`src/rtl/rv_pkg.sv`:
```
// Shared definitions for the multi-cycle RV32IM control unit.
// Contents: controller state enum, base opcode constants, ALU function
// codes, write-back and PC source select codes, and a legal-opcode helper.
package rv_pkg;

    typedef enum logic [2:0] {
        ST_FETCH,
        ST_DECODE,
        ST_EXEC,
        ST_MEM,
        ST_WB,
        ST_MD_WAIT,
        ST_TRAP
    } ctrl_state_t;

    localparam logic [6:0] OP_R      = 7'b0110011;
    localparam logic [6:0] OP_IMM    = 7'b0010011;
    localparam logic [6:0] OP_LOAD   = 7'b0000011;
    localparam logic [6:0] OP_STORE  = 7'b0100011;
    localparam logic [6:0] OP_BRANCH = 7'b1100011;
    localparam logic [6:0] OP_JAL    = 7'b1101111;
    localparam logic [6:0] OP_JALR   = 7'b1100111;
    localparam logic [6:0] OP_LUI    = 7'b0110111;
    localparam logic [6:0] OP_AUIPC  = 7'b0010111;

    localparam logic [6:0] FUNCT7_MULDIV = 7'b0000001;

    localparam logic [3:0] ALU_ADD    = 4'b0000;
    localparam logic [3:0] ALU_SUB    = 4'b1000;
    localparam logic [3:0] ALU_PASS_B = 4'b1111;

    localparam logic [1:0] WB_ALU = 2'd0;
    localparam logic [1:0] WB_MEM = 2'd1;
    localparam logic [1:0] WB_PC4 = 2'd2;
    localparam logic [1:0] WB_MD  = 2'd3;

    localparam logic [1:0] PC_PLUS4  = 2'd0;
    localparam logic [1:0] PC_TARGET = 2'd1;
    localparam logic [1:0] PC_JALR   = 2'd2;

    function automatic logic is_legal_op(input logic [6:0] op);
        case (op)
            OP_R, OP_IMM, OP_LOAD, OP_STORE, OP_BRANCH,
            OP_JAL, OP_JALR, OP_LUI, OP_AUIPC: is_legal_op = 1'b1;
            default:                            is_legal_op = 1'b0;
        endcase
    endfunction

endpackage

```
`src/rtl/mc_controller_if.sv`:
```
// Controller <-> datapath/memory signal bundle.
// master: the control unit (takes decode fields and handshakes, drives
//         enables, selects, illegal flag and retired-instruction count).
// slave:  the datapath/memory side.
interface mc_controller_if #(
    parameter int XLEN     = 32,
    parameter int OP_W     = 7,
    parameter int FUNCT3_W = 3,
    parameter int FUNCT7_W = 7
);
    logic [OP_W-1:0]     opcode;
    logic [FUNCT3_W-1:0] funct3;
    logic [FUNCT7_W-1:0] funct7;
    logic                br_taken;
    logic                mem_ready;
    logic                md_done;

    logic                mem_req;
    logic                mem_we;
    logic                mem_addr_sel;
    logic                ir_we;
    logic                pc_we;
    logic [1:0]          pc_src;
    logic                alu_a_sel;
    logic                alu_b_sel;
    logic [3:0]          alu_op;
    logic                reg_we;
    logic [1:0]          wb_sel;
    logic                md_start;
    logic                illegal;
    logic [XLEN-1:0]     instret;

    modport master (
        input  opcode, funct3, funct7, br_taken, mem_ready, md_done,
        output mem_req, mem_we, mem_addr_sel, ir_we, pc_we, pc_src,
               alu_a_sel, alu_b_sel, alu_op, reg_we, wb_sel, md_start,
               illegal, instret
    );

    modport slave (
        output opcode, funct3, funct7, br_taken, mem_ready, md_done,
        input  mem_req, mem_we, mem_addr_sel, ir_we, pc_we, pc_src,
               alu_a_sel, alu_b_sel, alu_op, reg_we, wb_sel, md_start,
               illegal, instret
    );
endinterface

```
`src/rtl/alu_op_decode.sv`:
```
// Combinational opcode/funct3/funct7[5] -> ALU function code.
// Ports: opcode, funct3, funct7_b5 (funct7 bit 5) in; alu_op out.
module alu_op_decode
    import rv_pkg::*;
#(
    parameter int OP_W     = 7,
    parameter int FUNCT3_W = 3
) (
    input  logic [OP_W-1:0]     opcode,
    input  logic [FUNCT3_W-1:0] funct3,
    input  logic                funct7_b5,
    output logic [3:0]          alu_op
);
    always_comb begin
        alu_op = ALU_ADD;
        case (opcode)
            OP_R:      alu_op = {funct7_b5, funct3};
            // Upper immediate bits only select arithmetic shift for SRAI.
            OP_IMM:    alu_op = {(funct3 == 3'b101) & funct7_b5, funct3};
            OP_LUI:    alu_op = ALU_PASS_B;
            OP_BRANCH: alu_op = ALU_SUB;
            default:   alu_op = ALU_ADD;
        endcase
    end
endmodule

```
`src/rtl/mc_controller.sv`:
```
// Multi-cycle control unit: walks one instruction at a time through
// fetch, decode, execute, memory and write-back, and counts retirements.
// Ports: clock, reset (async, active-high), bus (mc_controller_if.master).
//
// state      | meaning
// -----------+--------------------------------------------------------
// ST_FETCH   | instruction read, waits for mem_ready, then latches IR
// ST_DECODE  | captures decode fields, picks EXEC or TRAP
// ST_EXEC    | ALU step; branches/JAL/JALR write PC; M-ops start MD unit
// ST_MEM     | data access for LOAD/STORE, waits for mem_ready
// ST_WB      | register write, PC += 4 unless a jump already wrote it
// ST_MD_WAIT | waits for md_done
// ST_TRAP    | illegal opcode; everything idle until reset
module mc_controller
    import rv_pkg::*;
#(
    parameter int XLEN     = 32,
    parameter int OP_W     = 7,
    parameter int FUNCT3_W = 3,
    parameter int FUNCT7_W = 7
) (
    input  logic     clock,
    input  logic     reset,
    mc_controller_if.master bus
);
    ctrl_state_t         state;
    logic [OP_W-1:0]     op_q;
    logic [FUNCT3_W-1:0] f3_q;
    logic [FUNCT7_W-1:0] f7_q;
    logic [XLEN-1:0]     instret_q;

    logic is_r, is_imm, is_load, is_store, is_branch;
    logic is_jal, is_jalr, is_lui, is_auipc, is_md, is_jump;
    logic retire;

    assign is_r      = (op_q == OP_R);
    assign is_imm    = (op_q == OP_IMM);
    assign is_load   = (op_q == OP_LOAD);
    assign is_store  = (op_q == OP_STORE);
    assign is_branch = (op_q == OP_BRANCH);
    assign is_jal    = (op_q == OP_JAL);
    assign is_jalr   = (op_q == OP_JALR);
    assign is_lui    = (op_q == OP_LUI);
    assign is_auipc  = (op_q == OP_AUIPC);
    assign is_jump   = is_jal | is_jalr;
    assign is_md     = is_r && (f7_q == FUNCT7_MULDIV);

    assign retire = ((state == ST_EXEC) && is_branch)
                  || ((state == ST_MEM) && is_store && bus.mem_ready)
                  || (state == ST_WB);

    always_ff @(posedge clock or posedge reset) begin
        if (reset) begin
            state     <= ST_FETCH;
            op_q      <= '0;
            f3_q      <= '0;
            f7_q      <= '0;
            instret_q <= '0;
        end else begin
            if (retire)
                instret_q <= instret_q + XLEN'(1);
            case (state)
                ST_FETCH:   if (bus.mem_ready) state <= ST_DECODE;
                ST_DECODE: begin
                    op_q  <= bus.opcode;
                    f3_q  <= bus.funct3;
                    f7_q  <= bus.funct7;
                    state <= is_legal_op(bus.opcode) ? ST_EXEC : ST_TRAP;
                end
                ST_EXEC: begin
                    if (is_branch)             state <= ST_FETCH;
                    else if (is_load | is_store) state <= ST_MEM;
                    else if (is_md)            state <= ST_MD_WAIT;
                    else                       state <= ST_WB;
                end
                ST_MEM:     if (bus.mem_ready) state <= is_load ? ST_WB : ST_FETCH;
                ST_MD_WAIT: if (bus.md_done) state <= ST_WB;
                ST_WB:      state <= ST_FETCH;
                ST_TRAP:    state <= ST_TRAP;
                default:    state <= ST_FETCH;
            endcase
        end
    end

    alu_op_decode #(.OP_W(OP_W), .FUNCT3_W(FUNCT3_W)) u_alu_op_decode (
        .opcode    (op_q),
        .funct3    (f3_q),
        .funct7_b5 (f7_q[5]),
        .alu_op    (bus.alu_op)
    );

    // Operand/write-back selects follow the captured opcode; op_q clears on
    // reset and illegal opcodes match nothing, so these idle at zero.
    assign bus.alu_a_sel = is_auipc | is_jal;
    assign bus.alu_b_sel = is_imm | is_load | is_store | is_lui | is_auipc | is_jump;
    assign bus.wb_sel    = is_load ? WB_MEM : is_jump ? WB_PC4 : is_md ? WB_MD : WB_ALU;
    assign bus.illegal   = (state == ST_TRAP);
    assign bus.instret   = instret_q;

    always_comb begin
        bus.mem_req      = 1'b0;
        bus.mem_we       = 1'b0;
        bus.mem_addr_sel = 1'b0;
        bus.ir_we        = 1'b0;
        bus.pc_we        = 1'b0;
        bus.pc_src       = PC_PLUS4;
        bus.reg_we       = 1'b0;
        bus.md_start     = 1'b0;
        case (state)
            ST_FETCH: begin
                // Reset parks the FSM in FETCH; keep the bus quiet until release.
                bus.mem_req = ~reset;
                bus.ir_we   = bus.mem_ready & ~reset;
            end
            ST_EXEC: begin
                bus.md_start = is_md;
                if (is_branch) begin
                    bus.pc_we  = 1'b1;
                    bus.pc_src = bus.br_taken ? PC_TARGET : PC_PLUS4;
                end else if (is_jal) begin
                    bus.pc_we  = 1'b1;
                    bus.pc_src = PC_TARGET;
                end else if (is_jalr) begin
                    bus.pc_we  = 1'b1;
                    bus.pc_src = PC_JALR;
                end
            end
            ST_MEM: begin
                bus.mem_req      = 1'b1;
                bus.mem_addr_sel = 1'b1;
                bus.mem_we       = is_store;
                bus.pc_we        = is_store & bus.mem_ready;
            end
            ST_WB: begin
                bus.reg_we = 1'b1;
                bus.pc_we  = ~is_jump;
            end
            default: ;
        endcase
    end
endmodule
```
`src/flat_wrapper.sv`:
```
// flat-port wrapper written by rule: the top's interface ports become plain ports
module mc_controller_flat import rv_pkg::*;
#(
    parameter int XLEN     = 32,
    parameter int OP_W     = 7,
    parameter int FUNCT3_W = 3,
    parameter int FUNCT7_W = 7
)
  (clock, reset, bus_opcode, bus_funct3, bus_funct7, bus_br_taken, bus_mem_ready, bus_md_done, bus_mem_req, bus_mem_we, bus_mem_addr_sel, bus_ir_we, bus_pc_we, bus_pc_src, bus_alu_a_sel, bus_alu_b_sel, bus_alu_op, bus_reg_we, bus_wb_sel, bus_md_start, bus_illegal, bus_instret);
  mc_controller_if #(.XLEN(XLEN), .OP_W(OP_W), .FUNCT3_W(FUNCT3_W), .FUNCT7_W(FUNCT7_W)) bus_i ();
  input  logic clock;
  input  logic reset;
  input wire logic [$bits(bus_i.opcode)-1:0] bus_opcode;
  input wire logic [$bits(bus_i.funct3)-1:0] bus_funct3;
  input wire logic [$bits(bus_i.funct7)-1:0] bus_funct7;
  input wire logic [$bits(bus_i.br_taken)-1:0] bus_br_taken;
  input wire logic [$bits(bus_i.mem_ready)-1:0] bus_mem_ready;
  input wire logic [$bits(bus_i.md_done)-1:0] bus_md_done;
  output wire logic [$bits(bus_i.mem_req)-1:0] bus_mem_req;
  output wire logic [$bits(bus_i.mem_we)-1:0] bus_mem_we;
  output wire logic [$bits(bus_i.mem_addr_sel)-1:0] bus_mem_addr_sel;
  output wire logic [$bits(bus_i.ir_we)-1:0] bus_ir_we;
  output wire logic [$bits(bus_i.pc_we)-1:0] bus_pc_we;
  output wire logic [$bits(bus_i.pc_src)-1:0] bus_pc_src;
  output wire logic [$bits(bus_i.alu_a_sel)-1:0] bus_alu_a_sel;
  output wire logic [$bits(bus_i.alu_b_sel)-1:0] bus_alu_b_sel;
  output wire logic [$bits(bus_i.alu_op)-1:0] bus_alu_op;
  output wire logic [$bits(bus_i.reg_we)-1:0] bus_reg_we;
  output wire logic [$bits(bus_i.wb_sel)-1:0] bus_wb_sel;
  output wire logic [$bits(bus_i.md_start)-1:0] bus_md_start;
  output wire logic [$bits(bus_i.illegal)-1:0] bus_illegal;
  output wire logic [$bits(bus_i.instret)-1:0] bus_instret;
  assign bus_i.opcode = bus_opcode;
  assign bus_i.funct3 = bus_funct3;
  assign bus_i.funct7 = bus_funct7;
  assign bus_i.br_taken = bus_br_taken;
  assign bus_i.mem_ready = bus_mem_ready;
  assign bus_i.md_done = bus_md_done;
  assign bus_mem_req = bus_i.mem_req;
  assign bus_mem_we = bus_i.mem_we;
  assign bus_mem_addr_sel = bus_i.mem_addr_sel;
  assign bus_ir_we = bus_i.ir_we;
  assign bus_pc_we = bus_i.pc_we;
  assign bus_pc_src = bus_i.pc_src;
  assign bus_alu_a_sel = bus_i.alu_a_sel;
  assign bus_alu_b_sel = bus_i.alu_b_sel;
  assign bus_alu_op = bus_i.alu_op;
  assign bus_reg_we = bus_i.reg_we;
  assign bus_wb_sel = bus_i.wb_sel;
  assign bus_md_start = bus_i.md_start;
  assign bus_illegal = bus_i.illegal;
  assign bus_instret = bus_i.instret;
  mc_controller #(.XLEN(XLEN), .OP_W(OP_W), .FUNCT3_W(FUNCT3_W), .FUNCT7_W(FUNCT7_W)) u_core (.clock(clock), .reset(reset), .bus(bus_i));
endmodule
```
`config.mk`:
```
export PLATFORM = ihp-sg13g2
export DESIGN_NAME = mc_controller_flat
export DESIGN_NICKNAME = d
export VERILOG_FILES = /design/src/rtl/rv_pkg.sv /design/src/rtl/mc_controller_if.sv /design/src/rtl/alu_op_decode.sv /design/src/rtl/mc_controller.sv /design/src/flat_wrapper.sv
export SDC_FILE = /design/constraint.sdc
export NUM_CORES = 1
export LEC_CHECK = 0
export ABC_CLOCK_PERIOD_IN_PS = 2000
export BUFFER_PORTS_ARGS = -buffer_cell sg13g2_buf_2
export CAP_MARGIN = 10
export CORE_MARGIN = 20
export CORE_UTILIZATION = 58
export CTS_CLUSTER_SIZE = 8
export DETAILED_ROUTE_END_ITERATION = 8
export PLACE_DENSITY_LB_ADDON = 0.2
export SYNTH_ARGS = -nofsm -noshare
export SYNTH_HDL_FRONTEND = slang
export SYNTH_SLANG_ARGS = --single-unit
```
`constraint.sdc`:
```
create_clock -name clock -period 2 [get_ports clock]
set_input_delay 0.2 -clock clock [delete_from_list [all_inputs] [get_ports clock]]
set_output_delay 0.2 -clock clock [all_outputs]
set_load 0.01 [all_outputs]
```
==> results of run 1 <==
==> worst max-delay path, delay by kind of cell, from the launching register on <==
family	cells	cell delay, ns
AND/OR/NAND/NOR	3	0.46
AO/OA/AOI/OAI	1	0.39
buffers and inverters	2	0.33
flip-flops	1	0.26
XOR/XNOR	1	0.13
==> layout make-up <==
cell class              instances  area share
inverters                       8     0.00744
clock buffers                   9      0.0223
multi-input cells             197       0.380
repair buffers                 99       0.151
clock inverters                 4     0.00372
flip-flops and latches         52       0.435
==> logic make-up after synthesis <==
| family | share of synthesized area |
|---|---|
| simple gates | 0.237 |
| compound gates | 0.0489 |
| flops | 0.509 |
| buf+inv | 0.0464 |
| mux | 0.0653 |
| xor+xnor | 0.0928 |
==> state kept, by name, indices dropped and copies added, names as in the netlist <==
register	count
u_core.f3_q	3
u_core.op_q	7
u_core.bus.instret	32
u_core.f7_q	7
u_core.state	3
==> through the flow <==
| step | power (mW) | cells | setup slack [ns] | hold slack (ns) |
|---|---|---|---|---|
| after floorplan | 1.42 | 271 | 0.491 | 0.285 |
| after global placement | 1.44 | 355 | 0.518 | 0.270 |
| after detailed placement | 1.44 | 356 | 0.317 | 0.275 |
| after CTS | 1.83 | 369 | 0.303 | 0.128 |
| after global routing | 1.86 | 369 | 0.147 | 0.121 |
| final | 1.82 | 369 | 0.311 | 0.136 |
==> cells in the final DEF (no fill, tap or decap), types with 10 or more instances in the layout <==
| cell type | Yosys | final |
|---|---|---|
| and2_1 | 10 | 10 |
| buf_1 | 4 | 23 |
| buf_2 | 4 | 74 |
| dfrbpq_1 | 52 | 52 |
| inv_1 | 8 | 12 |
| mux2_1 | 18 | 18 |
| nand2_1 | 16 | 16 |
| nand3_1 | 17 | 17 |
| nand4_1 | 22 | 22 |
| nor2_1 | 10 | 10 |
| o21ai_1 | 13 | 13 |
| xnor2_1 | 31 | 31 |
==> report_power, final <==
| part | switching (mW) | total (mW) | internal, mW |
|---|---|---|---|
| clock network | 0.220 | 0.392 | 0.172 |
| logic | 0.0217 | 0.0361 | 0.0144 |
| registers | 0 | 1.39 | 1.39 |
==> layer usage <==
layer / vias to the layer above / routed length, um / global-route usage / part of all wire
Metal3: 32 / 4230 / 0.118 / 0.45
Metal1: 1192 / - / - / -
Metal4: 0 / 123 / 0 / 0.013
Metal2: 1000 / 5050 / 0.186 / 0.54
Metal5: - / 0 / 0 / 0
==> how the worst max path moves through the flow <==
stage | slack, ns | to | startpoint | cells past startpoint
2_1_floorplan | 0.49 | bus_ir_we | reset | 2
3_3_place_gp | 0.52 | u_core.bus.instret[3] | u_core.op_q[5] | 6
3_5_place_dp | 0.32 | u_core.bus.instret[20] | u_core.op_q[5] | 7
4_1_cts | 0.30 | u_core.bus.instret[20] | u_core.op_q[5] | 7
5_1_grt | 0.15 | u_core.bus.instret[22] | u_core.op_q[5] | 7
6_report | 0.31 | u_core.bus.instret[20] | u_core.op_q[5] | 7
==> out/qor.yml, run 1 <==
status:
  outcome: "finished, final reports clean"
detailed_routing:
  route.vias.total: 2224
  initialDrtViolationCount: 104
  antenna_left: 0
  drt_wl_total_um: 9410
  remaining_drc_errors: 0
  via_per_inst: 6.03
  drtPass1Iterations: 4
  wl_per_cell_um: 25.5
logic_synthesis:
  syn_nets: 293
  synthCells: 271
  synth_commonest_cells: "dfrbpq_1, xnor2_1, nand4_1"
  synth.area.top_cells: "dfrbpq_1, xnor2_1, mux2_1"
  syn-cell-area_um2: 5000
  ys_ff_latch: 52
  yosysMostFrequentCell: "dfrbpq_1"
  syn-mean-instance-area_um2: 18.5
  synth_ff_type: "dfrbpq_1"
  yosys_warnings: 1
  synth_top_area_share: 0.509
  synth_area_leader_cell: "dfrbpq_1"
  synth-seq-area-share: 0.509
  ys_types: 32
finish:
  final_util: 0.727
  regArea_um2: 2550
  syn_to_final_growth_pct: 17.0
  design_area_um2: 5850
  multi_input_area_um2: 2220
  num_antenna_cells: 0
  layout.nets: 389
  drive_gt1_frac: 0.244
  fillerInstances: 382
pwr:
  ir_drop_uv: 3350
  leakagePower_nw: 168
  power_density_nw_per_um2: 310
cts:
  path_clk_slew_ns: 0.05
  clock_path_buffers: 2
  h-tree-depth: 3
  postCtsHoldBufs: 0
  cts_root_buffer: "buf_4"
  cts_made_buffers: 9
  cts_resized: 0
  cts_tree: "done"
  worstSkewPairLatency_ns: 0.24
  cts_setup_buffers: 0
  cts.sinks: 52
die:
  dieArea_um2: 17700
  num_rows: 23
  ioPinCount: 72
  die_w_um: 133
  taps: 0
  core_um2: 8050
  die_height_um: 133
  initial_core_util: 0.621
critical_path:
  crit_path_cell_trace: "nor2b_2, nand4_1, o21ai_1, buf_8, buf_1, nand4_1, xnor2_1"
  startpoint_type: "register"
  cp-end-kind: "register"
  path_class: "register to register"
  rr_worst_depth: 7
  cpPeakStageDelay_ns: 0.39
  reg2reg_to: "u_core.bus.instret[20]"
  rrSetupSlack_ns: 0.31
  arrival_ns: 1.80
  slowest_stage: "o21ai_1"
  cpMostUsedCell: "nand4_1"
  worst-path-max-fanout: 8
  cp.required_ns: 2.12
  reg2reg_from: "u_core.op_q[5]"
hold_path:
  hold_class: "input pin to register"
  whs_endpoint: "u_core.op_q[5]"
  hold_start: "bus_opcode[5]"
  min_path_cells: 3
timing:
  fmax_mhz: 592
  drv_fanout: 0
  min_period_ns: 1.69
  finalMaxSlewViolations: 0
  rsz0062_at_grt: "false"
  finalCritPeriodShare: 0.844
  tightest_slew_ns: 0.430
  hold_violations: 0
  finClkSkew_ns: 0.00937
  setup_violations: 0
  maxSlewHeadroom: 0.829
  setup_tns_ns: 0
global_routing:
  grt_pass1_vias: 2311
  grt_max_degree: 9
  antenna_found_initial: 0
  grt_pass1_wl_um: 14600
  overflow: 0
  grt_usage: 0.0738
placed_design:
  place_area_um2: 5700
  gp_congestion: 0.506
  place_hpwl_um: 7380
  portBuffers: 71
run:
  maxCapViolCount: 0
No activity file was read; power rests on OpenSTA's default activity.
==> inputs of run 2 (changes only) <==
--- a/config.mk
+++ b/config.mk
@@ -5,11 +5,11 @@
 export SDC_FILE = /design/constraint.sdc
 export NUM_CORES = 1
 export LEC_CHECK = 0
-export ABC_CLOCK_PERIOD_IN_PS = 2000
+export ABC_CLOCK_PERIOD_IN_PS = 1700
 export BUFFER_PORTS_ARGS = -buffer_cell sg13g2_buf_2
 export CAP_MARGIN = 10
 export CORE_MARGIN = 20
-export CORE_UTILIZATION = 58
+export CORE_UTILIZATION = 54
 export CTS_CLUSTER_SIZE = 8
 export DETAILED_ROUTE_END_ITERATION = 8
 export PLACE_DENSITY_LB_ADDON = 0.2
==> constraint.sdc (replaced) <==
create_clock -name clock -period 1.7 [get_ports clock]
set_input_delay 0.17 -clock clock [delete_from_list [all_inputs] [get_ports clock]]
set_output_delay 0.17 -clock clock [all_outputs]
set_load 0.01 [all_outputs]
==> run 2 against run 1 <==
Effect of this change: non-clock buffer count down 1; die area up 5.2%; total power is 18% higher; via count is 1.2% lower; critical path depth down 1.
==> out/qor.yml, run 2 (synthesized netlist as in run 1, its figures left out) <==
cts:
  postCtsHoldBufs: 0  # unchanged
  clock_path_buffers: 2  # unchanged
  cts_resized: 0  # unchanged
  cts.sinks: 52  # unchanged
  cts_made_buffers: 9  # unchanged
  worstSkewPairLatency_ns: 0.24  # about the same
  h-tree-depth: 3  # unchanged
  cts_tree: "done"
  cts_root_buffer: "buf_4"
  path_clk_slew_ns: 0.05  # about the same
global_routing:
  grtUsagemetal2: 0.179  # -0.00661
  grt_usage: 0.0710  # -0.00286
  grt_pass1_vias: 2234  # -3.3%
  use_metal3: 0.113  # -0.00540
  overflow: 0  # unchanged
  grt_max_degree: 9  # unchanged
  use_metal4: 0  # unchanged
  grt_pass1_wl_um: 14500  # -0.74%
  grt.busiest_layer: "Metal2"
  antenna_found_initial: 0  # unchanged
critical_path:
  arrival_ns: 1.40  # -0.40 ns
  startpoint_type: "register"
  reg2reg_to: "u_core.bus.instret[26]"
  rr_worst_depth: 6  # -1
  cp-end-kind: "output pin"
  path_class: "register to output pin"
  cp.required_ns: 1.53  # -0.59 ns
  worst-path-max-fanout: 7  # -1
  rrSetupSlack_ns: 0.20  # -0.11 ns
  reg2reg_from: "u_core.op_q[5]"
finish:
  final_common_cell: "buf_2"
  layout_common_cells: "buf_2, dfrbpq_1, xnor2_1"
  syn_to_final_growth_pct: 16.8
  layout.nets: 388  # -0.26%
  largest_register_ffs: 32  # unchanged
  drive_gt1_frac: 0.245  # +0.000663
  num_antenna_cells: 0  # unchanged
  final_util: 0.671  # -0.0555
  fillerInstances: 415  # +8.6%
run:
  maxCapViolCount: 0  # unchanged
timing:
  min_period_ns: 1.57
  tightest_slew_ns: 0.447  # +0.0172 ns
  drv_fanout: 0  # unchanged
  hold_violations: 0  # unchanged
  maxSlewHeadroom: 0.822  # -0.00687
  finalCritPeriodShare: 0.926
  rsz0062_at_grt: "false"
  finClkSkew_ns: 0.00454  # -0.00483 ns
  finalMaxSlewViolations: 0  # unchanged
  setup_violations: 0  # unchanged
  fmax_mhz: 635
  setup_tns_ns: 0  # unchanged
placed_design:
  gp_congestion: 0.545  # +7.8%
  portBuffers: 71  # unchanged
  place_hpwl_um: 7550  # +2.3%
die:
  die_w_um: 136  # +2.5%
  initial_core_util: 0.575  # -0.0467
  num_rows: 24  # +4.3%
  die_height_um: 136  # +2.5%
  dieArea_um2: 18600  # +5.2%
  taps: 0  # unchanged
  core_um2: 8710  # +8.1%
  ioPinCount: 72  # unchanged
hold_path:
  min_path_cells: 3  # unchanged
  whs_endpoint: "u_core.op_q[5]"
  hold_class: "input pin to register"
  hold_start: "bus_opcode[5]"
detailed_routing:
  antenna_left: 0  # unchanged
  via_per_inst: 5.97  # -0.90%
  drt_wl_total_um: 9460  # +0.53%
  drtPass1Iterations: 4  # unchanged
  wl_per_cell_um: 25.7  # +0.80%
  remaining_drc_errors: 0  # unchanged
  route.vias.total: 2198  # -1.2%
  initialDrtViolationCount: 98  # -5.8%
pwr:
  leakagePower_nw: 213  # +26%
  power_density_nw_per_um2: 366  # +18%
  ir_drop_uv: 3140  # -6.1%
status:
  outcome: "finished, final reports clean"
==> run 2: cell count changes in the layout (fill, tap and decap cells not counted) <==
cell / delta
buf_1: -1
==> run 2: report_power, final <==
group          internal (mW)  switching (mW)
combinational         0.0172          0.0250
clock                  0.202           0.263
sequential              1.63               0
==> run 2: metal layers <==
metal | routed length (um) | up-vias
Metal4 | 49 | 0
Metal5 | 0 | -
Metal1 | - | 1193
Metal3 | 4230 | 16
Metal2 | 5170 | 989
==> run 2: how the worst max path moves through the flow <==
stage                        start                     end
finish              u_core.op_q[5]               bus_pc_we
global route        u_core.op_q[5]               bus_pc_we
CTS                 u_core.op_q[0]            bus_md_start
detailed placement  u_core.op_q[5]  u_core.bus.instret[26]
global placement    u_core.op_q[5]   u_core.bus.instret[3]
floorplan                    reset               bus_ir_we
==> run 2: critical path: stages (launching register included) <==
cell and delay (ns):
dfrbpq_1 0.25, nor2b_2 0.17, and2_1 0.15, nand3_1 0.18
mux2_1 0.17, o21ai_1 0.12, buf_2 0.12
==> run 2: area by class of cell <==
| class | instances | area (um^2) | share of cell area |
|---|---|---|---|
| Clock buffer | 9 | 131 | 0.0223 |
| Timing Repair Buffer | 98 | 878 | 0.150 |
| Clock inverter | 4 | 21.8 | 0.00372 |
| Multi-Input combinational cell | 197 | 2220 | 0.381 |
| Sequential cell | 52 | 2550 | 0.436 |
| Inverter | 8 | 43.5 | 0.00745 |
==> run 2: what timing repair did <==
action | CTS | global route
endpoints found under the hold margin | 0 | 0
endpoints found under the setup margin | 0 | 3
setup buffers | 0 | 1
==> run 2: metrics by stage <==
step / power (mW) / hold slack, ns / worst slack [ns] / cells / cell area, um^2
after global placement: 1.70 / 0.269 / 0.298 / 354 / 5690
after CTS: 2.15 / 0.0856 / 0.0508 / 367 / 5840
after detailed placement: 1.70 / 0.272 / 0.216 / 354 / 5690
after global routing: 2.19 / 0.0779 / 0.00596 / 368 / 5850
after floorplan: 1.67 / 0.266 / 0.251 / 271 / 5000
final: 2.14 / 0.0923 / 0.125 / 368 / 5850
==> inputs of run 3 (changes only) <==
--- a/config.mk
+++ b/config.mk
@@ -8,8 +8,10 @@
 export ABC_CLOCK_PERIOD_IN_PS = 1700
 export BUFFER_PORTS_ARGS = -buffer_cell sg13g2_buf_2
 export CAP_MARGIN = 10
+export CELL_PAD_IN_SITES_DETAIL_PLACEMENT = 2
+export CELL_PAD_IN_SITES_GLOBAL_PLACEMENT = 2
 export CORE_MARGIN = 20
-export CORE_UTILIZATION = 54
+export CORE_UTILIZATION = 36
 export CTS_CLUSTER_SIZE = 8
 export DETAILED_ROUTE_END_ITERATION = 8
 export PLACE_DENSITY_LB_ADDON = 0.2
==> run 3 against run 2 <==
Effect of this change: cell count is the same; setup slack gained 0.011 ns; via count grew 3.8%; fmax grew 0.72%; critical endpoint is now bus_md_start; highest routed layer unchanged.
==> out/qor.yml, run 3 (synthesized netlist as in run 1, its figures left out) <==
timing:
  setup_slack_ns: 0.136  # +0.0112 ns
  maxSlewHeadroom: 0.790  # -0.0321
  drv_fanout: 0  # unchanged
  setup_tns_ns: 0  # unchanged
  min_period_ns: 1.56  # -0.0112 ns
  tightest_slew_ns: 0.527  # +0.0805 ns
  finClkSkew_ns: 0.00539  # +0.000854 ns
  rsz0062_at_grt: "false"
  finalCritPeriodShare: 0.920  # -0.00659
  setup_violations: 0  # unchanged
  worst_hold_slack_ns: 0.104  # +0.0114 ns
  fmax_mhz: 640  # +0.72%
  finalMaxSlewViolations: 0  # unchanged
  hold_violations: 0  # unchanged
die:
  dieArea_um2: 24900  # +34%
  ioPinCount: 72  # unchanged
  taps: 0  # unchanged
  initial_core_util: 0.375  # -0.199
  num_rows: 30  # +25%
  die_w_um: 158  # +16%
  core_um2: 13300  # +53%
  die_height_um: 158  # +16%
finish:
  fillerInstances: 911  # +120%
  final_util: 0.437  # -0.234
  largest_register_ffs: 32  # unchanged
  fin_cells: 368  # unchanged
  final_common_cell: "buf_2"
  regArea_um2: 2550  # unchanged
  multi_input_area_um2: 2220  # unchanged
  num_antenna_cells: 0  # unchanged
  drive_gt1_frac: 0.247  # +0.00272
  syn_to_final_growth_pct: 16.5
  layout_common_cells: "buf_2, dfrbpq_1, xnor2_1"
  layout.nets: 388  # unchanged
  design_area_um2: 5830  # -0.28%
global_routing:
  antenna_found_initial: 0  # unchanged
  grt_pass1_wl_um: 17400  # +21%
  grt_max_degree: 9  # unchanged
  grt_pass1_vias: 2536  # +14%
  grt_usage: 0.0627  # -0.00829
  overflow: 0  # unchanged
critical_path:
  rrSetupSlack_ns: 0.28  # +0.08 ns
  arrival_ns: 1.39  # about the same
  path_class: "register to output pin"
  worst-path-max-fanout: 8  # +1
  cpMostUsedCell: "buf_2"
  cp.required_ns: 1.53  # about the same
  startpoint_type: "register"
  cpPeakStageDelay_ns: 0.25  # about the same
  crit_family: "simple AND/OR/NAND/NOR gates"
  cp-end-kind: "output pin"
  slowest_stage: "dfrbpq_1"
  critPathBufInv: 2  # +1
  crit_path_cell_trace: "buf_2, nor4_1, nand3b_1, or4_1, nor3_1, buf_2"
status:
  outcome: "finished, final reports clean"
detailed_routing:
  initialDrtViolationCount: 97  # -1.0%
  metal4_wirelength_um: 119  # +140%
  drt_wl_total_um: 11100  # +18%
  remaining_drc_errors: 0  # unchanged
  via_per_inst: 6.20  # +3.8%
  wl_per_cell_um: 30.2  # +18%
  wl_metal2_um: 6130  # +19%
  routed.top_layer: "Metal4"
  antenna_left: 0  # unchanged
  route.vias.total: 2281  # +3.8%
  dr_wl_metal3_um: 4880  # +15%
  drtPass1Iterations: 4  # unchanged
cts:
  cts_tree: "done"
  cts_made_buffers: 9  # unchanged
  h-tree-depth: 3  # unchanged
  path_clk_slew_ns: 0.05  # about the same
  worstSkewPairLatency_ns: 0.24  # about the same
  cts.sinks: 52  # unchanged
  cts_root_buffer: "buf_4"
  clock_path_buffers: 2  # unchanged
pwr:
  finalPower_mw: 2.15  # +0.71%
  power_density_nw_per_um2: 370  # +0.99%
  leakagePower_nw: 481  # +130%
  ir_drop_uv: 7500  # +140%
placed_design:
  gp_congestion: 0.512  # -6.1%
  place_hpwl_um: 8860  # +17%
  place_area_um2: 5670  # -0.29%
  dp.cells: 354  # unchanged
  dp_slack_ns: 0.286  # +0.0699 ns
  portBuffers: 71  # unchanged
run:
  maxCapViolCount: 0  # unchanged
hold_path:
  hold_class: "input pin to register"
-- run 3: cell count changes in the layout (fill, tap and decap cells not counted) --
cell   before  now
buf_1      22   21
buf_2      74   75
buf_4       9   11
buf_8       2    0
-- run 3: what timing repair did --
item,in CTS,in global routing
resized for setup,0,0
hold buffers,0,0
setup endpoints to repair,0,1
setup buffers,0,1
-- run 3: worst paths after layout --
path | from | to | depth (start not counted)
worst max register to register | u_core.bus.instret[2] | u_core.bus.instret[29] | 6
worst min register to register | u_core.bus.instret[31] | u_core.bus.instret[31] | 1
worst max-delay path | u_core.op_q[2] | bus_md_start | 6
min in group asynchronous | reset | u_core.bus.instret[3] | 3
max in group asynchronous | reset | u_core.f3_q[0] | 4
worst min-delay path | bus_opcode[5] | u_core.op_q[5] | 3
-- run 3: power breakdown --
part           total, mW  internal (mW)  switching [mW]
Clock              0.479          0.203           0.276
Combinational     0.0442         0.0170          0.0272
Sequential          1.63           1.63               0
-- run 3: cell type report --
type | instances | area share
Multi-Input combinational cell | 197 | 0.382
Sequential cell | 52 | 0.437
Clock buffer | 9 | 0.0224
Timing Repair Buffer | 98 | 0.148
Inverter | 8 | 0.00747
Clock inverter | 4 | 0.00373
-- run 3: routing by layer --
metal   vias to the layer above  track usage
Metal4                        0            0
Metal2                     1060        0.161
Metal3                       24       0.0972
Metal1                     1197            -
Metal5                        -            0
-- run 3: worst register-to-register path: cells and delay by family, from the launching register on --
kind | cells | stage delay (ns)
xor gates and xnor gates | 1 | 0.12
buffers and inverters | 1 | 0.22
DFF | 1 | 0.23
and+or+nand+nor | 4 | 0.74
